==> src/rtl/axis_cpu_controller_if.sv <==
// Datapath-facing bus of the AXIS CPU controller: instruction fetch data,
// datapath control strobes/selects and ALU status flags.
interface axis_cpu_controller_if #(
    parameter int unsigned CODE_ADDR_WIDTH = 10
);
    logic [63:0]                inst_rd_data;
    logic [2:0]                 A_sel;
    logic                       A_en;
    logic [2:0]                 X_sel;
    logic                       X_en;
    logic [1:0]                 PC_sel;
    logic                       PC_en;
    logic                       B_sel;
    logic [3:0]                 ALU_sel;
    logic                       ALU_en;
    logic                       ALU_ack;
    logic [3:0]                 regfile_sel;
    logic                       regfile_wr_en;
    logic                       eq;
    logic                       gt;
    logic                       ge;
    logic                       set;
    logic                       ALU_vld;
    logic [31:0]                imm;
    logic [7:0]                 jt;
    logic [CODE_ADDR_WIDTH-1:0] jmp_correction;

    modport master (
        input  inst_rd_data, eq, gt, ge, set, ALU_vld,
        output A_sel, A_en, X_sel, X_en, PC_sel, PC_en, B_sel, ALU_sel,
               ALU_en, ALU_ack, regfile_sel, regfile_wr_en, imm, jt,
               jmp_correction
    );

    modport slave (
        output inst_rd_data, eq, gt, ge, set, ALU_vld,
        input  A_sel, A_en, X_sel, X_en, PC_sel, PC_en, B_sel, ALU_sel,
               ALU_en, ALU_ack, regfile_sel, regfile_wr_en, imm, jt,
               jmp_correction
    );
endinterface

==> src/rtl/axis_cpu_controller.sv <==
// BPF-style instruction sequencer driving the AXIS CPU datapath.
// Optional macro AXIS_CPU_ILLEGAL_TRAP_EN: undecoded opcodes halt with err=1.
module axis_cpu_controller #(
    parameter int unsigned CODE_ADDR_WIDTH = 10
) (
    input  logic                  clk,
    input  logic                  rst,
    input  logic                  start,
    axis_cpu_controller_if.master dp,
    output logic                  done,
    output logic                  ret_a,
    output logic [31:0]           ret_val,
    output logic                  err
);
    localparam logic [2:0] A_SEL_IMM = 3'd0, A_SEL_MEM = 3'd1, A_SEL_X = 3'd2, A_SEL_ALU = 3'd3;
    localparam logic [2:0] X_SEL_IMM = 3'd0, X_SEL_MEM = 3'd1, X_SEL_A = 3'd2;
    localparam logic [1:0] PC_SEL_PLUS_1 = 2'd0, PC_SEL_PLUS_JT = 2'd1, PC_SEL_PLUS_IMM = 2'd2;
    localparam logic [3:0] REGFILE_IN_A = 4'd0, REGFILE_IN_X = 4'd1;
    localparam logic [2:0] CLS_LD = 3'd0, CLS_LDX = 3'd1, CLS_ST = 3'd2, CLS_STX = 3'd3,
                           CLS_ALU = 3'd4, CLS_JMP = 3'd5, CLS_RET = 3'd6, CLS_MISC = 3'd7;

    typedef enum logic [2:0] {IDLE, FETCH, EXEC, ALU_WAIT, HALT} state_t;

    state_t                     state_q, state_d;
    logic [63:0]                instr_q, instr_d;
    logic [31:0]                ret_val_q, ret_val_d;
    logic                       ret_a_q, ret_a_d;
    logic                       advance, illegal, taken;
    logic [CODE_ADDR_WIDTH-1:0] jmp_corr;
    logic                       unused;

    logic [15:0] opcode;
    logic [2:0]  cls, mode;
    logic [31:0] k;

    assign opcode   = instr_q[63:48];
    assign cls      = opcode[2:0];
    assign mode     = opcode[7:5];
    assign k        = instr_q[31:0];
    assign jmp_corr = '1;
    assign dp.jmp_correction = jmp_corr;
    assign unused   = ^opcode[15:8];

`ifdef AXIS_CPU_ILLEGAL_TRAP_EN
    logic err_q, err_d;
`endif

    always_comb begin
        state_d   = state_q;
        instr_d   = instr_q;
        ret_val_d = ret_val_q;
        ret_a_d   = ret_a_q;
`ifdef AXIS_CPU_ILLEGAL_TRAP_EN
        err_d     = err_q;
`endif
        advance = 1'b0;
        illegal = 1'b0;
        taken   = 1'b0;
        dp.A_sel = '0;  dp.A_en = 1'b0;  dp.X_sel = '0;  dp.X_en = 1'b0;
        dp.PC_sel = '0; dp.PC_en = 1'b0; dp.B_sel = 1'b0; dp.ALU_sel = '0;
        dp.ALU_en = 1'b0; dp.ALU_ack = 1'b0; dp.regfile_sel = '0;
        dp.regfile_wr_en = 1'b0; dp.imm = '0; dp.jt = '0;
        done = 1'b0; ret_a = 1'b0; ret_val = '0; err = 1'b0;

        // rst gates every output combinationally so an abort never leaks an enable
        if (!rst) begin
            case (state_q)
                IDLE: if (start) state_d = FETCH;
                FETCH: begin
                    instr_d = dp.inst_rd_data;
                    state_d = EXEC;
                end
                EXEC: begin
                    dp.imm = k;
                    case (cls)
                        CLS_LD, CLS_LDX: begin
                            if (mode == 3'd0 || mode == 3'd3) begin
                                dp.A_en  = (cls == CLS_LD);
                                dp.X_en  = (cls == CLS_LDX);
                                dp.A_sel = (mode == 3'd0) ? A_SEL_IMM : A_SEL_MEM;
                                dp.X_sel = (mode == 3'd0) ? X_SEL_IMM : X_SEL_MEM;
                                if (mode == 3'd3) dp.regfile_sel = k[3:0];
                                advance = 1'b1;
                            end else begin
                                illegal = 1'b1;
                            end
                        end
                        CLS_ST, CLS_STX: begin
                            dp.regfile_wr_en = 1'b1;
                            dp.regfile_sel   = (cls == CLS_ST) ? REGFILE_IN_A : REGFILE_IN_X;
                            advance = 1'b1;
                        end
                        CLS_ALU: begin
                            dp.ALU_en  = 1'b1;
                            dp.ALU_sel = opcode[7:4];
                            dp.B_sel   = opcode[3];
                            state_d    = ALU_WAIT;
                        end
                        CLS_JMP: begin
                            if (opcode[7:4] == 4'd0) begin
                                dp.PC_sel = PC_SEL_PLUS_IMM;
                                dp.PC_en  = 1'b1;
                                state_d   = FETCH;
                            end else if (opcode[7:4] <= 4'd4) begin
                                dp.ALU_en  = 1'b1;
                                dp.ALU_sel = opcode[7:4];
                                dp.B_sel   = opcode[3];
                                state_d    = ALU_WAIT;
                            end else begin
                                illegal = 1'b1;
                            end
                        end
                        CLS_RET: begin
                            if (opcode[4:3] == 2'd0 || opcode[4:3] == 2'd2) begin
                                done      = 1'b1;
                                ret_a     = opcode[4];
                                ret_val   = opcode[4] ? 32'd0 : k;
                                ret_a_d   = ret_a;
                                ret_val_d = ret_val;
                                state_d   = HALT;
                            end else begin
                                illegal = 1'b1;
                            end
                        end
                        default: begin
                            if (opcode[7:3] == 5'h00) begin
                                dp.X_en  = 1'b1;
                                dp.X_sel = X_SEL_A;
                                advance  = 1'b1;
                            end else if (opcode[7:3] == 5'h10) begin
                                dp.A_en  = 1'b1;
                                dp.A_sel = A_SEL_X;
                                advance  = 1'b1;
                            end else begin
                                illegal = 1'b1;
                            end
                        end
                    endcase
                    if (illegal) begin
`ifdef AXIS_CPU_ILLEGAL_TRAP_EN
                        done      = 1'b1;
                        err       = 1'b1;
                        err_d     = 1'b1;
                        ret_a_d   = 1'b0;
                        ret_val_d = '0;
                        state_d   = HALT;
`else
                        advance = 1'b1;
`endif
                    end
                end
                ALU_WAIT: begin
                    dp.imm     = k;
                    dp.ALU_sel = opcode[7:4];
                    dp.B_sel   = opcode[3];
                    if (dp.ALU_vld) begin
                        dp.ALU_ack = 1'b1;
                        if (cls == CLS_ALU) begin
                            dp.A_en  = 1'b1;
                            dp.A_sel = A_SEL_ALU;
                            advance  = 1'b1;
                        end else begin
                            case (opcode[7:4])
                                4'd1:    taken = dp.eq;
                                4'd2:    taken = dp.gt;
                                4'd3:    taken = dp.ge;
                                4'd4:    taken = dp.set;
                                default: taken = 1'b0;
                            endcase
                            dp.jt     = taken ? instr_q[47:40] : instr_q[39:32];
                            dp.PC_sel = PC_SEL_PLUS_JT;
                            dp.PC_en  = 1'b1;
                            state_d   = FETCH;
                        end
                    end
                end
                HALT: begin
                    done    = 1'b1;
                    ret_a   = ret_a_q;
                    ret_val = ret_val_q;
`ifdef AXIS_CPU_ILLEGAL_TRAP_EN
                    err     = err_q;
`endif
                end
                default: state_d = IDLE;
            endcase
            if (advance) begin
                dp.PC_sel = PC_SEL_PLUS_1;
                dp.PC_en  = 1'b1;
                state_d   = FETCH;
            end
        end
    end

    always_ff @(posedge clk) begin
        if (rst) begin
            state_q   <= IDLE;
            instr_q   <= '0;
            ret_val_q <= '0;
            ret_a_q   <= 1'b0;
`ifdef AXIS_CPU_ILLEGAL_TRAP_EN
            err_q     <= 1'b0;
`endif
        end else begin
            state_q   <= state_d;
            instr_q   <= instr_d;
            ret_val_q <= ret_val_d;
            ret_a_q   <= ret_a_d;
`ifdef AXIS_CPU_ILLEGAL_TRAP_EN
            err_q     <= err_d;
`endif
        end
    end
endmodule

==> src/flat_wrapper.sv <==
// flat-port wrapper written by rule: the top's interface ports become plain ports
module axis_cpu_controller_flat 
#(
    parameter int unsigned CODE_ADDR_WIDTH = 10
)
  (clk, rst, start, done, ret_a, ret_val, err, dp_inst_rd_data, dp_eq, dp_gt, dp_ge, dp_set, dp_ALU_vld, dp_A_sel, dp_A_en, dp_X_sel, dp_X_en, dp_PC_sel, dp_PC_en, dp_B_sel, dp_ALU_sel, dp_ALU_en, dp_ALU_ack, dp_regfile_sel, dp_regfile_wr_en, dp_imm, dp_jt, dp_jmp_correction);
  axis_cpu_controller_if #(.CODE_ADDR_WIDTH(CODE_ADDR_WIDTH)) dp_i ();
  input  logic clk;
  input  logic rst;
  input  logic start;
  output logic done;
  output logic ret_a;
  output logic [31:0] ret_val;
  output logic err;
  input wire logic [$bits(dp_i.inst_rd_data)-1:0] dp_inst_rd_data;
  input wire logic [$bits(dp_i.eq)-1:0] dp_eq;
  input wire logic [$bits(dp_i.gt)-1:0] dp_gt;
  input wire logic [$bits(dp_i.ge)-1:0] dp_ge;
  input wire logic [$bits(dp_i.set)-1:0] dp_set;
  input wire logic [$bits(dp_i.ALU_vld)-1:0] dp_ALU_vld;
  output wire logic [$bits(dp_i.A_sel)-1:0] dp_A_sel;
  output wire logic [$bits(dp_i.A_en)-1:0] dp_A_en;
  output wire logic [$bits(dp_i.X_sel)-1:0] dp_X_sel;
  output wire logic [$bits(dp_i.X_en)-1:0] dp_X_en;
  output wire logic [$bits(dp_i.PC_sel)-1:0] dp_PC_sel;
  output wire logic [$bits(dp_i.PC_en)-1:0] dp_PC_en;
  output wire logic [$bits(dp_i.B_sel)-1:0] dp_B_sel;
  output wire logic [$bits(dp_i.ALU_sel)-1:0] dp_ALU_sel;
  output wire logic [$bits(dp_i.ALU_en)-1:0] dp_ALU_en;
  output wire logic [$bits(dp_i.ALU_ack)-1:0] dp_ALU_ack;
  output wire logic [$bits(dp_i.regfile_sel)-1:0] dp_regfile_sel;
  output wire logic [$bits(dp_i.regfile_wr_en)-1:0] dp_regfile_wr_en;
  output wire logic [$bits(dp_i.imm)-1:0] dp_imm;
  output wire logic [$bits(dp_i.jt)-1:0] dp_jt;
  output wire logic [$bits(dp_i.jmp_correction)-1:0] dp_jmp_correction;
  assign dp_i.inst_rd_data = dp_inst_rd_data;
  assign dp_i.eq = dp_eq;
  assign dp_i.gt = dp_gt;
  assign dp_i.ge = dp_ge;
  assign dp_i.set = dp_set;
  assign dp_i.ALU_vld = dp_ALU_vld;
  assign dp_A_sel = dp_i.A_sel;
  assign dp_A_en = dp_i.A_en;
  assign dp_X_sel = dp_i.X_sel;
  assign dp_X_en = dp_i.X_en;
  assign dp_PC_sel = dp_i.PC_sel;
  assign dp_PC_en = dp_i.PC_en;
  assign dp_B_sel = dp_i.B_sel;
  assign dp_ALU_sel = dp_i.ALU_sel;
  assign dp_ALU_en = dp_i.ALU_en;
  assign dp_ALU_ack = dp_i.ALU_ack;
  assign dp_regfile_sel = dp_i.regfile_sel;
  assign dp_regfile_wr_en = dp_i.regfile_wr_en;
  assign dp_imm = dp_i.imm;
  assign dp_jt = dp_i.jt;
  assign dp_jmp_correction = dp_i.jmp_correction;
  axis_cpu_controller #(.CODE_ADDR_WIDTH(CODE_ADDR_WIDTH)) u_core (.clk(clk), .rst(rst), .start(start), .dp(dp_i), .done(done), .ret_a(ret_a), .ret_val(ret_val), .err(err));
endmodule
==> config.mk <==
export PLATFORM = ihp-sg13g2
export DESIGN_NAME = axis_cpu_controller_flat
export DESIGN_NICKNAME = d
export VERILOG_FILES = /design/src/rtl/axis_cpu_controller_if.sv /design/src/rtl/axis_cpu_controller.sv /design/src/flat_wrapper.sv
export SDC_FILE = /design/constraint.sdc
export NUM_CORES = 1
export LEC_CHECK = 0
export ABC_AREA = 1
export BUFFER_PORTS_ARGS = -buffer_cell sg13g2_buf_2
export CAP_MARGIN = 10
export CORE_UTILIZATION = 45
export DETAILED_ROUTE_END_ITERATION = 6
export PLACE_DENSITY = 0.79
export SLEW_MARGIN = 20
export SYNTH_ARGS = -nofsm -noshare
export SYNTH_HDL_FRONTEND = slang
export SYNTH_SLANG_ARGS = --single-unit
==> constraint.sdc <==
create_clock -name clk -period 1.3 [get_ports clk]
set_input_delay 0.065 -clock clk [delete_from_list [all_inputs] [get_ports clk]]
set_output_delay 0.065 -clock clk [all_outputs]
set_load 0.1 [all_outputs]
==> ihp-sg13g2_excerpts/config.mk <==
# From ihp-sg13g2/config.mk (excerpt)
# A value set with ?= is a default, which the design's own settings replace.
export DONT_USE_CELLS += \
sg13g2_lgcp_1 \
sg13g2_sighold \
sg13g2_slgcp_1 \
sg13g2_dfrbp_2
export IO_PLACER_V ?= Metal2
export IO_PLACER_H ?= Metal3
export CORE_MARGIN ?= 17.5
export PLACE_DENSITY ?= 0.65
export MIN_ROUTING_LAYER    ?= Metal2
export MAX_ROUTING_LAYER    ?= Metal5
==> ihp-sg13g2_excerpts/tech.lef <==
# From ihp-sg13g2/lef/sg13g2_tech.lef (excerpt)
LAYER Metal1
  TYPE ROUTING ;
  DIRECTION HORIZONTAL ;
  PITCH 0.42 ;
  WIDTH 0.16 ;
END Metal1
LAYER Metal2
  TYPE ROUTING ;
  DIRECTION VERTICAL ;
  PITCH 0.48 ;
  WIDTH 0.20 ;
END Metal2
LAYER Metal3
  TYPE ROUTING ;
  DIRECTION HORIZONTAL ;
  PITCH 0.42 ;
  WIDTH 0.20 ;
END Metal3
LAYER Metal4
  TYPE ROUTING ;
  DIRECTION VERTICAL ;
  PITCH 0.48 ;
  WIDTH 0.20 ;
END Metal4
LAYER Metal5
  TYPE ROUTING ;
  DIRECTION HORIZONTAL ;
  PITCH 0.42 ;
  WIDTH 0.20 ;
END Metal5
# From ihp-sg13g2/lef/sg13g2_stdcell.lef (excerpt)
SITE CoreSite
  CLASS CORE ;
  SIZE 0.48 BY 3.78 ;
END CoreSite
==> ihp-sg13g2_excerpts/setRC.tcl <==
# From ihp-sg13g2/setRC.tcl (excerpt)
# kohm/um and pF/um, for estimates until the routed wires are extracted.
set_layer_rc -layer Metal2 -resistance 2.53519E-03 -capacitance 1.69121E-04
set_layer_rc -layer Metal3 -resistance 1.54329E-03 -capacitance 1.82832E-04
set_layer_rc -layer Metal4 -resistance 6.31424E-04 -capacitance 1.66454E-04
set_layer_rc -layer Metal5 -resistance 6.84051E-04 -capacitance 8.57431E-05
set_wire_rc -signal -resistance 2.07259E-03 -capacitance 1.73072E-04
set_wire_rc -clock -resistance 2.48603E-03 -capacitance 1.44812E-04
==> ihp-sg13g2_excerpts/cells.lib <==
/* Excerpt of the cell library that the flow read, with its values unchanged. Cells: for some kinds
   of gate, the type with the most instances after synthesis (run 1). Some cells of the worst setup
   path after layout (run 1) are included. Delay tables are given for some arcs of that path. The
   other tables are samples, cut to their first index points. Everything else is left out. */
/* ihp-sg13g2/lib/sg13g2_stdcell_typ_1p20V_25C.lib */
library (sg13g2_stdcell_typ_1p20V_25C) {
  delay_model : table_lookup;
  capacitive_load_unit (1,pf);
  leakage_power_unit : "1pW";
  time_unit : "1ns";
  voltage_unit : "1V";
  nom_temperature : 25;
  nom_voltage : 1.2;
  operating_conditions (sg13g2_stdcell_typ_1p20V_25C) {
    process : 1;
    temperature : 25;
    voltage : 1.2;
  }
  lu_table_template (TIMING_DELAY_7x7ds1) {
    variable_1 : input_net_transition;
    variable_2 : total_output_net_capacitance;
  }
  power_lut_template (passive_POWER_7x1ds1) {
    variable_1 : input_transition_time;
  }
  cell (sg13g2_a21oi_1) {
    area : 9.072;
    cell_leakage_power : 114.477;
    pin (Y) {
      direction : "output";
      function : "!((A1*A2)+B1)";
    }
    pin (A1) {
      direction : "input";
      capacitance : 0.00301392;
      rise_capacitance : 0.00298592;
      fall_capacitance : 0.00304192;
    }
    pin (A2) {
      direction : "input";
      capacitance : 0.00304949;
      rise_capacitance : 0.00309582;
      fall_capacitance : 0.00300316;
    }
    pin (B1) {
      direction : "input";
      capacitance : 0.00287829;
      rise_capacitance : 0.0029488;
      fall_capacitance : 0.00280779;
    }
  }
  cell (sg13g2_a21oi_2) {
    area : 14.5152;
    pin (Y) {
      direction : "output";
      function : "!((A1*A2)+B1)";
      timing () {
        related_pin : "A1";
        timing_sense : negative_unate;
        timing_type : combinational;
        cell_rise (TIMING_DELAY_7x7ds1) {
          index_1 ("0.0186, 0.0966, 0.174, 0.3294, 0.6408, 1.263, 2.5074");
          index_2 ("0.001, 0.0468, 0.078, 0.1296, 0.216, 0.36, 0.6");
          values ( \
            "0.0426892, 0.17852, 0.269002, 0.418546, 0.668609, 1.08553, 1.78121", \
            "0.0672979, 0.210893, 0.301835, 0.45173, 0.702437, 1.11971, 1.81559", \
            "0.0802396, 0.238021, 0.330107, 0.480263, 0.7311, 1.14825, 1.84389", \
            "0.0951889, 0.285704, 0.384, 0.537452, 0.789222, 1.20678, 1.90207", \
            "0.110399, 0.361723, 0.476112, 0.64425, 0.905577, 1.32634, 2.02224", \
            "0.124845, 0.46811, 0.612654, 0.813549, 1.10723, 1.55231, 2.25791", \
            "0.1438, 0.608124, 0.804323, 1.06648, 1.4228, 1.93615, 2.69882" \
          );
        }
      }
    }
    pin (A1) {
      direction : "input";
      capacitance : 0.00581304;
      rise_capacitance : 0.00575811;
      fall_capacitance : 0.00586796;
    }
    pin (A2) {
      direction : "input";
      capacitance : 0.00608028;
      rise_capacitance : 0.00617136;
      fall_capacitance : 0.0059892;
    }
    pin (B1) {
      direction : "input";
      capacitance : 0.00564011;
      rise_capacitance : 0.00578165;
      fall_capacitance : 0.00549856;
    }
  }
  cell (sg13g2_buf_2) {
    area : 9.072;
    pin (X) {
      direction : "output";
      function : "A";
      timing () {
        related_pin : "A";
        timing_sense : positive_unate;
        timing_type : combinational;
        cell_fall (TIMING_DELAY_7x7ds1) {
          index_1 ("0.0186, 0.0966, 0.174, 0.3294, 0.6408, 1.263, 2.5074");
          index_2 ("0.001, 0.0468, 0.078, 0.1296, 0.216, 0.36, 0.6");
          values ( \
            "0.0610477, 0.122568, 0.157706, 0.215185, 0.311077, 0.470558, 0.736255", \
            "0.0973287, 0.160149, 0.195372, 0.252816, 0.348678, 0.508213, 0.773823", \
            "0.121182, 0.185907, 0.221283, 0.278717, 0.374545, 0.533945, 0.799671", \
            "0.154834, 0.224317, 0.259635, 0.317004, 0.4127, 0.572011, 0.837483", \
            "0.200369, 0.278554, 0.314848, 0.371552, 0.466412, 0.625818, 0.890958", \
            "0.25536, 0.348347, 0.386094, 0.442896, 0.537948, 0.696205, 0.961124", \
            "0.323575, 0.436744, 0.478766, 0.539276, 0.635419, 0.794093, 1.05872" \
          );
        }
      }
    }
    pin (A) {
      direction : "input";
      capacitance : 0.00261926;
      rise_capacitance : 0.002663;
      fall_capacitance : 0.00257552;
    }
  }
  cell (sg13g2_dfrbpq_1) {
    area : 48.9888;
    cell_leakage_power : 510.516;
    pin (Q) {
      direction : "output";
      function : "IQ";
    }
    pin (CLK) {
      direction : "input";
      capacitance : 0.00276968;
      rise_capacitance : 0.00296935;
      fall_capacitance : 0.00253673;
      internal_power () {
        rise_power (passive_POWER_7x1ds1) {
          index_1 ("0.0186, 0.0966");
          values ( \
            "0.0110468, 0.0106605" \
          );
        }
      }
    }
    pin (D) {
      direction : "input";
      capacitance : 0.00141962;
      rise_capacitance : 0.00140953;
      fall_capacitance : 0.00142972;
    }
    pin (RESET_B) {
      direction : "input";
      capacitance : 0.00508666;
      rise_capacitance : 0.00509659;
      fall_capacitance : 0.00507838;
    }
    ff (IQ,IQN) {
      clear : "RESET_B'";
      clocked_on : "CLK";
      next_state : "D";
    }
  }
  cell (sg13g2_nand2_1) {
    area : 7.2576;
    cell_leakage_power : 81.2456;
    pin (Y) {
      direction : "output";
      function : "!(A*B)";
    }
    pin (A) {
      direction : "input";
      capacitance : 0.00288593;
      rise_capacitance : 0.00292764;
      fall_capacitance : 0.00284422;
    }
    pin (B) {
      direction : "input";
      capacitance : 0.00297812;
      rise_capacitance : 0.00309603;
      fall_capacitance : 0.0028602;
    }
  }
  cell (sg13g2_nor2_2) {
    area : 10.8864;
    pin (Y) {
      direction : "output";
      function : "!(A+B)";
      timing () {
        related_pin : "A";
        timing_sense : negative_unate;
        timing_type : combinational;
        cell_rise (TIMING_DELAY_7x7ds1) {
          index_1 ("0.0186, 0.0966, 0.174, 0.3294, 0.6408, 1.263, 2.5074");
          index_2 ("0.001, 0.0234, 0.039, 0.0648, 0.108, 0.18, 0.3");
          values ( \
            "0.0393946, 0.106203, 0.15156, 0.226241, 0.351065, 0.55913, 0.905332", \
            "0.0627281, 0.136898, 0.183051, 0.258155, 0.383367, 0.591488, 0.938075", \
            "0.0745904, 0.16073, 0.209575, 0.286174, 0.411712, 0.620061, 0.966714", \
            "0.0886413, 0.198483, 0.254663, 0.338018, 0.468399, 0.678387, 1.02547", \
            "0.103554, 0.253653, 0.325128, 0.424193, 0.570256, 0.792368, 1.14477", \
            "0.12346, 0.326083, 0.422011, 0.551189, 0.728166, 0.984079, 1.36435", \
            "0.151259, 0.4223, 0.551574, 0.725507, 0.961217, 1.27751, 1.72753" \
          );
        }
      }
    }
    pin (A) {
      direction : "input";
      capacitance : 0.00580332;
      rise_capacitance : 0.0057576;
      fall_capacitance : 0.00584904;
    }
    pin (B) {
      direction : "input";
      capacitance : 0.00560432;
      rise_capacitance : 0.00575112;
      fall_capacitance : 0.00545751;
    }
  }
}
== The excerpt's cells in the synthesized netlist (run 1) ==
{| class="wikitable"
|+ Instances and area
! cell !! number !! area of all instances (um2)
|-
| a21oi_1 || 119 || 1079.6
|-
| nand2_1 || 111 || 805.6
|-
| dfrbpq_1 || 92 || 4507.0
|-
| a21oi_2 || 19 || 275.8
|-
| buf_2 || 4 || 36.3
|-
| nor2_2 || 3 || 32.7
|-
| other types (22) || 324 || 2610.9
|-
| total || 672 || 9347.8
|}

== Cell delays on the worst setup path of the routed design (run 1) ==
With extracted wires. A load is pins plus wire; the timer also models wire resistance, so a delay can differ from the table's value at that load.

* Path kind: reg2out
* Launch clock arrival: 0.2996 ns

{| class="wikitable"
|+ Arc by arc
! cell !! pins !! transitions !! wire delay to the input (ns) !! input transition (ns) !! output load (pF) !! arc delay (ns) !! output arrival (ns)
|-
| dfrbpq_2 || CLK to Q || rise to fall || 0.0000 || 0.0311 || 0.0272 || 0.2084 || 0.5080
|-
| inv_8 || A to Y || fall to rise || 0.0003 || 0.0542 || 0.0114 || 0.0271 || 0.5354
|-
| nand3_1 || A to Y || rise to fall || 0.0002 || 0.0198 || 0.0124 || 0.1137 || 0.6492
|-
| buf_2 || A to X || fall to fall || 0.0002 || 0.1233 || 0.0074 || 0.1144 || 0.7638
|-
| nor3_2 || C to Y || fall to rise || 0.0001 || 0.0282 || 0.0132 || 0.1042 || 0.8682
|-
| buf_8 || A to X || rise to rise || 0.0003 || 0.1175 || 0.0477 || 0.1185 || 0.9870
|-
| inv_8 || A to Y || rise to fall || 0.0015 || 0.0396 || 0.0158 || 0.0251 || 1.0136
|-
| nor2_2 || A to Y || fall to rise || 0.0002 || 0.0157 || 0.0277 || 0.1174 || 1.1312
|-
| buf_8 || A to X || rise to rise || 0.0002 || 0.1320 || 0.0348 || 0.1182 || 1.2496
|-
| buf_16 || A to X || rise to rise || 0.0009 || 0.0347 || 0.0374 || 0.0708 || 1.3214
|-
| nand2_2 || A to Y || rise to fall || 0.0006 || 0.0236 || 0.0162 || 0.0628 || 1.3849
|-
| a21oi_2 || A1 to Y || fall to rise || 0.0003 || 0.0656 || 0.0272 || 0.1374 || 1.5225
|-
| buf_16 || A to X || rise to rise || 0.0008 || 0.1510 || 0.1096 || 0.1313 || 1.6546
|}

* Arrival time: 1.6585 ns
* Data required time: 1.2350 ns
* Path slack: -0.4235 ns

==> run_results.csv, run 1 <==
group,metric,value,unit
timing,hold_viol_final,0,
status,status,"finished with violations",
detailed_routing,vias,7407,
timing,post-route-min-period,1720,ps
timing,slew-limit-headroom,0.885,
timing,fin_ws,-424,ps
detailed_routing,routedWlPerCell,37.3,um
cts,clock_latency,300,ps
critical_path,cp-endpoint,"ret_val[12]",
timing,rsz0062_at_grt,"true",
detailed_routing,dr.pass1.iters,4,
global_routing,grt_pass1_vias,6742,
pwr,power_frac_seq,0.420,
detailed_routing,vias_per_cell,6.50,
critical_path,reg2regPathDepth,13,
timing,finClkSkew,8.57,ps
cts,cts_buffer_depth,2,
placed_design,place.gp.congestion,0.530,
die,die_x,179,um
die,nWellTaps,0,
pwr,p_switching,3.84,mW
cts,cts_buffers,17,
critical_path,r2r_start,"u_core.instr_q[48]$_SDFFE_PP0P_",
detailed_routing,drt-initial-drc-count,859,
critical_path,arrival,1660,ps
global_routing,grt_pass1_wl,53600,um
layout,layout-area-overhead-vs-synth,104,%
timing,fin_crit_sh,1.33,
global_routing,grtUsageTotal,0.151,
synthesis,yosysUniqueCellTypes,28,
detailed_routing,drc,0,
pwr,clockPowerShare,0.252,
status,violations,"fanout limit, setup timing",
die,die_y,179,um
critical_path,end_kind,"output port",
die,rows,37,
pwr,sw_frac_of_total,0.320,
synthesis,synth_warnings,1,
timing,setup_viol,128,
layout,final_util,0.950,
layout,drive_gt1_frac,0.396,
synthesis,synth_seq_cells,92,
placed_design,io_buffer_count,158,
synthesis,synth_area,9350,um2
cts,cts-root-buf,"buf_8",
cts,tritoncts,"done",
pwr,intPower,8.18,mW
hold_path,hold_path.class,"in -> reg",
layout,n_antenna_cell,0,
cts,cts_sinks,92,
die,initial_utilization,0.466,
critical_path,cp-startpoint,"u_core.instr_q[48]$_SDFFE_PP0P_",
global_routing,overflow,0,
cts,h-tree-depth,4,
critical_path,r2r_slack,-280,ps
placed_design,dp_hpwl,20200,um
critical_path,critPathLaunchType,"flip-flop",
critical_path,path_class,"reg -> out",
critical_path,critPathMaxFanout,4,
die,dieArea,32100,um2
global_routing,antenna_found_initial,0,
timing,fmax,0.580,GHz
timing,slew_viol_final,0,
cts,path_clk_slew,30,ps
synthesis,synthCells,672,
pwr,leakage,386,nW
timing,tightest_slew,289,ps
detailed_routing,drtAntennaViolNets,0,
die,num_io_pins,180,
critical_path,required,1240,ps
job,maxCapViolCount,0,
critical_path,r2r-end,"u_core.ret_val_q[18]$_SDFFE_PP0P_",
global_routing,grt_max_degree,17,
synthesis,yosysSeqAreaShare,0.482,
layout,nets,1199,
timing,drv_fanout,1,
pwr,p_per_area,631,nW/um2
detailed_routing,wl,42500,um
die,fp.coreArea,20100,um2
pwr,p_comb_frac,0.328,
pwr,power,12.0,mW
pwr,ir_drop,11.5,mV
synthesis,synth_area_per_cell,13.9,um2
cell usage after synthesis, drive strengths merged:
cell type    n  area, um2
buf         62        537
nor4         2       21.8
tielo        1       7.26
nor2        54        403
inv         79        463
a21oi      138       1360
nor2b        4       36.3
nand2      122        925
o21ai       59        535
nand2b       5       50.8
nand3       38        345
dfrbpq      92       4510
nand4        2       21.8
and3         1       12.7
nand3b       1       12.7
nor3        11        107
tiehi        1       7.26
state kept, by name, summed over array words and instances (netlist names):
signal and cells:
u_core.ret_a_q 1, u_core.ret_val_q 32, u_core.state_q 3, u_core.instr_q 56
layer usage:
layer | track usage | routed length, um | up-vias
Metal5 | 0 | 101 | -
Metal4 | 0.0158 | 6500 | 10
Metal3 | 0.192 | 15000 | 723
Metal2 | 0.426 | 20900 | 3610
Metal1 | - | - | 3064
layout by cell type (no fill, tap or decap), types with 4 or more instances in the layout:
master	Yosys	routed
a21oi_1	119	68
tiehi	1	102
o21ai_1	59	59
inv_8	2	4
dfrbpq_1	92	84
nand2_2	11	48
buf_4	2	5
buf_8	4	31
buf_16	0	119
dlygate4sd3_1	0	49
inv_2	1	5
buf_1	52	123
inv_1	75	71
nand2_1	111	74
buf_2	4	96
dfrbpq_2	0	8
a21oi_2	19	70
nor2_2	3	46
nand3_1	38	38
nor2_1	51	8
nor3_2	1	10
worst max-delay path: stages (launching register included):
cell and delay [ps]:
dfrbpq_2 210, inv_8 30, nand3_1 110, buf_2 110, nor3_2 100, buf_8 120, inv_8 30, nor2_2 120
buf_8 120, buf_16 70, nand2_2 60, a21oi_2 140, buf_16 130
cell families (layout without fill, tap and decap cells):
logic type      after synthesis  count (layout)  share of synthesized area
buf+inv                     141             506                      0.107
compound gates              197             197                      0.202
flops                        92              92                      0.482
other cells                   2             105                    0.00155
simple gates                240             240                      0.207
stage by stage:
step	TNS, ps	instance area (um2)	hold slack [ps]	std cells	setup WS [ps]
6_report	-25040	19100	14.1	1140	-424
3_5_place_dp	0	15400	270	963	6.58
2_1_floorplan	-4310	10400	206	775	-378
5_1_grt	-33830	19100	13.4	1140	-503
3_3_place_gp	0	15400	270	962	49.6
4_1_cts	-12120	18200	2.22	1129	-287
worst min-delay path by stage:
| stage | startpoint | to | depth (start not counted) |
|---|---|---|---|
| global placement | dp_inst_rd_data[3] | u_core.instr_q[3]$_SDFFE_PP0P_ | 3 |
| global route | dp_inst_rd_data[26] | u_core.instr_q[26]$_SDFFE_PP0P_ | 3 |
| detailed placement | dp_inst_rd_data[51] | u_core.instr_q[51]$_SDFFE_PP0P_ | 3 |
| floorplan | dp_inst_rd_data[46] | u_core.instr_q[46]$_SDFFE_PP0P_ | 2 |
| finish | dp_inst_rd_data[5] | u_core.instr_q[5]$_SDFFE_PP0P_ | 3 |
| CTS | dp_inst_rd_data[41] | u_core.instr_q[41]$_SDFFE_PP0P_ | 3 |
power by group through the flow:
stage | logic, mW | registers, mW | clock network [mW]
2_1_floorplan | 1.78 | 4.88 | 0
3_3_place_gp | 2.67 | 4.95 | 0
3_5_place_dp | 2.77 | 4.97 | 0
4_1_cts | 3.21 | 4.97 | 2.91
5_1_grt | 4.14 | 5.07 | 3.13
6_report | 3.95 | 5.05 | 3.03
cell type report:
type,count,area [um2]
clock buffer,28,829
clock inverter,4,21.8
fill,308,1010
inverter,79,506
multi-input combinational,437,4490
sequential,92,4520
tie,105,762
timing repair buffer,395,7940
repair_timing:
action,4_1_cts,5_1_grt
endpoints found under the hold margin,45,4
gates resized for setup,123,122
hold buffers,45,4
setup endpoints to repair,91,130
pin swaps,54,71
setup buffers,90,48
cloned,0,0
Power figures use the tool's default switching activity.
==> inputs of run 2 (changes only) <==
SKIP_LAST_GASP = 1   (was unset)
==> run_results.csv, run 2 (synthesis results as in run 1) <==
group,metric,value,unit
status,status,"finished with violations",
status,violations,"fanout limit, setup timing",
global_routing,overflow,0,
layout,regMostFlops,"u_core.instr_q",
critical_path,r2r-end,"u_core.ret_val_q[18]$_SDFFE_PP0P_",
job,maxCapViolCount,0,
cts,cts_sinks,92,
die,rows,37,
layout,drive_gt1_frac,0.374,
detailed_routing,wl_metal2,21200,um
cts,cts_buffers,17,
placed_design,dp_hpwl,20200,um
critical_path,end_kind,"output port",
pwr,leakage,388,nW
die,num_io_pins,180,
critical_path,reg2regPathDepth,14,
pwr,power,11.9,mW
timing,slew-limit-headroom,0.894,
detailed_routing,drt-initial-drc-count,856,
placed_design,io_buffer_count,158,
global_routing,grt_pass1_wl,52400,um
critical_path,critPathLaunchType,"flip-flop",
placed_design,placedCellCount,963,
die,initial_utilization,0.466,
detailed_routing,vias,7273,
critical_path,cp-endpoint,"ret_val[2]",
layout,finalNonFillerCells,1139,
critical_path,cp-startpoint,"u_core.instr_q[48]$_SDFFE_PP0P_",
detailed_routing,dr.pass1.iters,5,
layout,largestRegisters,"u_core.instr_q (56), u_core.ret_val_q (32), u_core.state_q (3)",
critical_path,r2r_start,"u_core.instr_q[48]$_SDFFE_PP0P_",
detailed_routing,drtAntennaViolNets,0,
timing,rsz0062_at_grt,"true",
placed_design,place.gp.congestion,0.530,
global_routing,grt_max_degree,17,
detailed_routing,drc,0,
timing,tightest_slew,265,ps
timing,fin_ws,-395,ps
placed_design,place_ws,6.58,ps
timing,post-route-min-period,1700,ps
global_routing,grtUsageTotal,0.148,
cts,cts-root-buf,"buf_8",
timing,setup_viol,120,
die,nWellTaps,0,
placed_design,place_area,15400,um2
layout,nets,1198,
cts,clock_latency,310,ps
timing,slew_viol_final,0,
critical_path,arrival,1630,ps
timing,fin_crit_sh,1.30,
layout,n_antenna_cell,0,
cts,cts_buffer_depth,2,
hold_path,hold_path.class,"in -> reg",
critical_path,slowest_stage,"dfrbpq_2",
timing,finClkSkew,9.20,ps
critical_path,path_class,"reg -> out",
critical_path,r2r_slack,-330,ps
critical_path,critPathMaxFanout,7,
layout,final_cell_mix,"buf_1 (130), buf_16 (115), tiehi (102)",
global_routing,grt_pass1_vias,6779,
die,fp.coreArea,20100,um2
timing,fmax,0.590,GHz
critical_path,required,1240,ps
layout,layout-area-overhead-vs-synth,101,%
detailed_routing,vias_per_cell,6.39,
timing,hold_viol_final,0,
detailed_routing,wl_metal3,14700,um
cts,path_clk_slew,30,ps
die,die_y,179,um
detailed_routing,routedWlPerCell,36.8,um
layout,fin_area,18700,um2
cts,tritoncts,"done",
timing,whs,6.36,ps
pwr,p_per_area,636,nW/um2
pwr,ir_drop,18.2,mV
critical_path,max_stage_delay,210,ps
die,die_x,179,um
detailed_routing,wl,41900,um
timing,drv_fanout,1,
global_routing,antenna_found_initial,0,
cts,h-tree-depth,4,
layout,largest_reg_flops,56,
critical_path,worstPathCellList,"inv_8 > nand3_1 > buf_2 > nor3_2 > buf_8 > buf_1 > buf_8 > nand3_1 > a21oi_2 > buf_16",
layout,final_common_cell,"buf_1",
detailed_routing,wl_metal4,5970,um
die,dieArea,32100,um2
==> run 2: area by class of cell <==
class                      instances  area, um2
multi-input combinational        437       4400
sequential                        92       4520
inverter                          79        486
fill                             369       1330
timing repair buffer             394       7720
clock buffer                      28        829
tie                              105        762
clock inverter                     4       21.8
==> run 2: metal layers <==
metal   part of all wire  GRT usage  up-vias
Metal1                 -          -     3063
Metal2              0.51      0.406     3514
Metal3              0.35      0.192      684
Metal4              0.14     0.0218       12
Metal5            0.0015          0        -
==> run 2: critical path: cells and delay by family, from the launching register on <==
| kind | cells | cell delay, ps |
|---|---|---|
| buffers and inverters | 6 | 560 |
| and+or+nand+nor | 3 | 390 |
| DFF | 1 | 210 |
| AOI/OAI and AO/OA | 1 | 170 |
==> run 2: how the worst min path moves through the flow <==
stage | start | end | slack (ps) | cells past startpoint
after floorplan | dp_inst_rd_data[46] | u_core.instr_q[46]$_SDFFE_PP0P_ | 210 | 2
after CTS | dp_inst_rd_data[41] | u_core.instr_q[41]$_SDFFE_PP0P_ | 2 | 3
after detailed placement | dp_inst_rd_data[51] | u_core.instr_q[51]$_SDFFE_PP0P_ | 270 | 3
final | dp_inst_rd_data[38] | u_core.instr_q[38]$_SDFFE_PP0P_ | 6 | 3
after global placement | dp_inst_rd_data[3] | u_core.instr_q[3]$_SDFFE_PP0P_ | 270 | 3
after global routing | dp_inst_rd_data[38] | u_core.instr_q[38]$_SDFFE_PP0P_ | 6 | 3
==> run 2: timing repair <==
action	CTS	global route
cloned	0	0
endpoints found under the setup margin	91	131
setup buffers	90	40
hold buffers	45	2
endpoints found under the hold margin	45	2
gates resized for setup	110	102
pin swaps	51	64
==> run 2: metrics by stage <==
stage	setup TNS, ps	util
2_1_floorplan	-4310	-
3_3_place_gp	0	0.766
3_5_place_dp	0	0.766
4_1_cts	-15240	0.905
5_1_grt	-30000	0.934
6_report	-20650	0.934
==> run 2: power breakdown <==
group | switching (mW) | internal [mW] | total, mW
combinational | 2.40 | 1.50 | 3.91
clock | 1.05 | 1.95 | 3.00
sequential | 0.325 | 4.69 | 5.02
total | 3.78 | 8.15 | 11.9
==> inputs of run 3 (changes only) <==
CELL_PAD_IN_SITES_DETAIL_PLACEMENT = 1   (was unset)
CELL_PAD_IN_SITES_GLOBAL_PLACEMENT = 1   (was unset)
CORE_UTILIZATION = 40   (was 45)
PLACE_DENSITY = 0.9   (was 0.79)
==> run_results.csv, run 3 <==
group,metric,value,unit
synthesis,synth_area_per_cell,13.9,um2
cts,cts_resized,124,
die,die_y,188,um
cts,cts_buffers,17,
placed_design,placedCellCount,964,
synthesis,synth_top_area_share,0.482,
status,status,"did not finish",
status,haltStage,"4_1_cts",
die,num_io_pins,180,
synthesis,yosysMostFrequentCell,"a21oi_1",
synthesis,synth_area,9350,um2
cts,cts_buffer_depth,2,
synthesis,synth_warnings,1,
status,first-error,"[ERROR DPL-0033] detailed placement checks failed during check placement.",
cts,cts-root-buf,"buf_8",
cts,postCtsHoldBufs,49,
die,die_x,188,um
die,initial_utilization,0.406,
die,rows,40,
cts,postCtsSetupBuffers,100,
synthesis,yosysSeqAreaShare,0.482,
placed_design,place.gp.congestion,0.540,
synthesis,ys_top_cells_by_count,"a21oi_1 (119), nand2_1 (111), dfrbpq_1 (92)",
placed_design,place_area,15500,um2
synthesis,ys.flop_type,"dfrbpq_1",
placed_design,dp_hpwl,25200,um
synthesis,synthCells,672,
synthesis,yosysUniqueCellTypes,28,
placed_design,io_buffer_count,158,
cts,cts_sinks,92,
synthesis,synth_seq_cells,92,
cts,h-tree-depth,4,
synthesis,synth_area_leaders,"dfrbpq_1 (48%), a21oi_1 (12%), nand2_1 (8.6%)",
synthesis,synth_area_leader_cell,"dfrbpq_1",
-- run 3: metrics by stage --
stage           util  worst slack [ps]  hold WS [ps]  setup TNS, ps
3_5_place_dp   0.673              -143           274          -2380
3_3_place_gp   0.673             -5.10           271          -15.8
2_1_floorplan      -              -378           206          -4310
-- run 3: kinds of logic after synthesis --
kind of cell    count (synthesis)  synth area share
other cells                     2           0.00155
compound gates                197             0.202
buf+inv                       141             0.107
simple gates                  240             0.207
flops                          92             0.482
==> inputs of run 4 (changes only) <==
CELL_PAD_IN_SITES_DETAIL_PLACEMENT = unset   (was 1)
CELL_PAD_IN_SITES_GLOBAL_PLACEMENT = unset   (was 1)
CORE_UTILIZATION = 30   (was 40)
PLACE_DENSITY = unset   (was 0.9)
PLACE_DENSITY_LB_ADDON = 0.15   (was unset)
==> run_results.csv, run 4 (synthesis results as in run 1) <==
group,metric,value,unit
detailed_routing,vias,5601,
placed_design,place_ws,-27.1,ps
critical_path,worstPathCellList,"inv_8 > nand3_1 > nor3_2 > buf_8 > inv_8 > nor2_2 > buf_2 > nand2_2 > a21oi_2 > buf_16",
cts,cts_sinks,92,
critical_path,r2r-end,"u_core.ret_val_q[23]$_SDFFE_PP0P_",
detailed_routing,drtAntennaViolNets,0,
timing,post-route-min-period,1560,ps
die,initial_utilization,0.305,
die,num_io_pins,180,
detailed_routing,vias_per_cell,4.91,
pwr,power,11.4,mW
layout,drive_gt1_frac,0.357,
hold_path,hold_path.class,"in -> reg",
timing,whs,19.0,ps
global_routing,grt_max_degree,17,
die,dieArea,44700,um2
critical_path,critical_path.most_common_cell,"inv_8",
layout,regMostFlops,"u_core.instr_q",
timing,setup_viol,64,
pwr,leakage,986,nW
die,die_x,212,um
critical_path,path_class,"reg -> out",
layout,layout-area-overhead-vs-synth,99.4,%
detailed_routing,drc,0,
placed_design,place.gp.congestion,0.544,
layout,fin_area,18600,um2
placed_design,placedCellCount,985,
die,rows,46,
layout,finalNonFillerCells,1141,
timing,tightest_slew,237,ps
global_routing,antenna_found_initial,0,
critical_path,r2r_slack,-210,ps
critical_path,critPathMaxFanout,4,
timing,fin_ws,-263,ps
die,fp.coreArea,30600,um2
critical_path,reg2regPathDepth,15,
layout,fill_cells,1537,
detailed_routing,routedWlPerCell,23.4,um
status,status,"finished with violations",
timing,fmax,0.640,GHz
critical_path,r2r_start,"u_core.instr_q[48]$_SDFFE_PP0P_",
cts,path_clk_slew,30,ps
critical_path,cp-startpoint,"u_core.instr_q[48]$_SDFFE_PP0P_",
critical_path,end_kind,"output port",
timing,slew_viol_final,0,
layout,final_util,0.609,
global_routing,grtUsageTotal,0.0799,
placed_design,dp_hpwl,20100,um
placed_design,io_buffer_count,158,
timing,hold_viol_final,0,
pwr,p_per_area,613,nW/um2
cts,cts-root-buf,"buf_8",
detailed_routing,wl,26700,um
timing,tns,-11070,ps
global_routing,grt_pass1_vias,6007,
layout,n_antenna_cell,0,
timing,drv_fanout,1,
timing,slew-limit-headroom,0.906,
layout,largest_reg_flops,56,
timing,finClkSkew,12.1,ps
cts,h-tree-depth,4,
die,die_y,212,um
layout,final_cell_mix,"buf_1 (135), buf_16 (113), tiehi (102)",
job,maxCapViolCount,0,
placed_design,place_area,15600,um2
cts,tritoncts,"done",
critical_path,cp_num_buf_inv,5,
layout,final_common_cell,"buf_1",
critical_path,required,1240,ps
global_routing,grt_pass1_wl,40600,um
timing,fin_crit_sh,1.20,
critical_path,critPathLaunchType,"flip-flop",
global_routing,overflow,0,
die,nWellTaps,0,
status,violations,"fanout limit, setup timing",
critical_path,worstSetupPathDepth,10,
cts,cts_buffers,17,
critical_path,cp-endpoint,"ret_val[14]",
pwr,ir_drop,26.5,mV
cts,cts_buffer_depth,2,
layout,nets,1200,
layout,largestRegisters,"u_core.instr_q (56), u_core.ret_val_q (32), u_core.state_q (3)",
critical_path,cpLargestDelayFamily,"simple AND/OR/NAND/NOR gates",
critical_path,arrival,1500,ps
cts,clock_latency,300,ps
timing,rsz0062_at_grt,"true",
detailed_routing,dr.pass1.iters,4,
detailed_routing,drt-initial-drc-count,267,
critical_path,max_stage_delay,210,ps
critical_path,slowest_stage,"dfrbpq_2",
-- run 4: per-layer routing --
| layer | routed length (um) | GRT usage |
|---|---|---|
| Metal3 | 11700 | 0.129 |
| Metal4 | 374 | 0.00109 |
| Metal5 | 0 | 0 |
| Metal2 | 14600 | 0.197 |
-- run 4: worst min-delay path by stage --
stage / from / endpoint / slack, ps / depth (start not counted)
floorplan: dp_inst_rd_data[46] / u_core.instr_q[46]$_SDFFE_PP0P_ / 210 / 2
global placement: dp_inst_rd_data[27] / u_core.instr_q[27]$_SDFFE_PP0P_ / 270 / 3
detailed placement: dp_inst_rd_data[50] / u_core.instr_q[50]$_SDFFE_PP0P_ / 270 / 3
CTS: dp_inst_rd_data[52] / u_core.instr_q[52]$_SDFFE_PP0P_ / 4 / 3
global route: dp_inst_rd_data[52] / u_core.instr_q[52]$_SDFFE_PP0P_ / 50 / 3
finish: dp_inst_rd_data[52] / u_core.instr_q[52]$_SDFFE_PP0P_ / 20 / 3
-- run 4: worst reg2reg max path, stage delays in order (launching register included) --
cell,delay (ps)
dfrbpq_2,210
inv_8,20
nand3_1,120
nor3_2,150
buf_8,120
inv_8,20
nor2_2,130
buf_8,140
nand2_2,60
buf_1,70
buf_1,60
buf_1,60
buf_1,60
buf_1,60
buf_1,60
a21oi_1,60
-- run 4: timing repair --
action                                 4_1_cts  5_1_grt
endpoints found under the hold margin       55        0
pin swaps                                   40       28
hold buffers                                55        0
cloned                                       0        0
gates resized for setup                    110       48
setup buffers                               61       24
setup endpoints to repair                   99      114
-- run 4: where the power goes --
part	switching (mW)	total (mW)	internal, mW
combinational	2.03	3.58	1.55
sequential	0.269	4.96	4.69
clock	0.927	2.87	1.95
-- run 4: layout make-up --
cell class                      count  area [um2]  share of cell area
Multi-Input combinational cell    437        4370               0.235
Inverter                           79         497              0.0267
Clock inverter                      4        21.8             0.00117
Timing Repair Buffer              396        7640               0.410
Sequential cell                    92        4520               0.242
Clock buffer                       28         829              0.0445
Tie cell                          105         762              0.0409
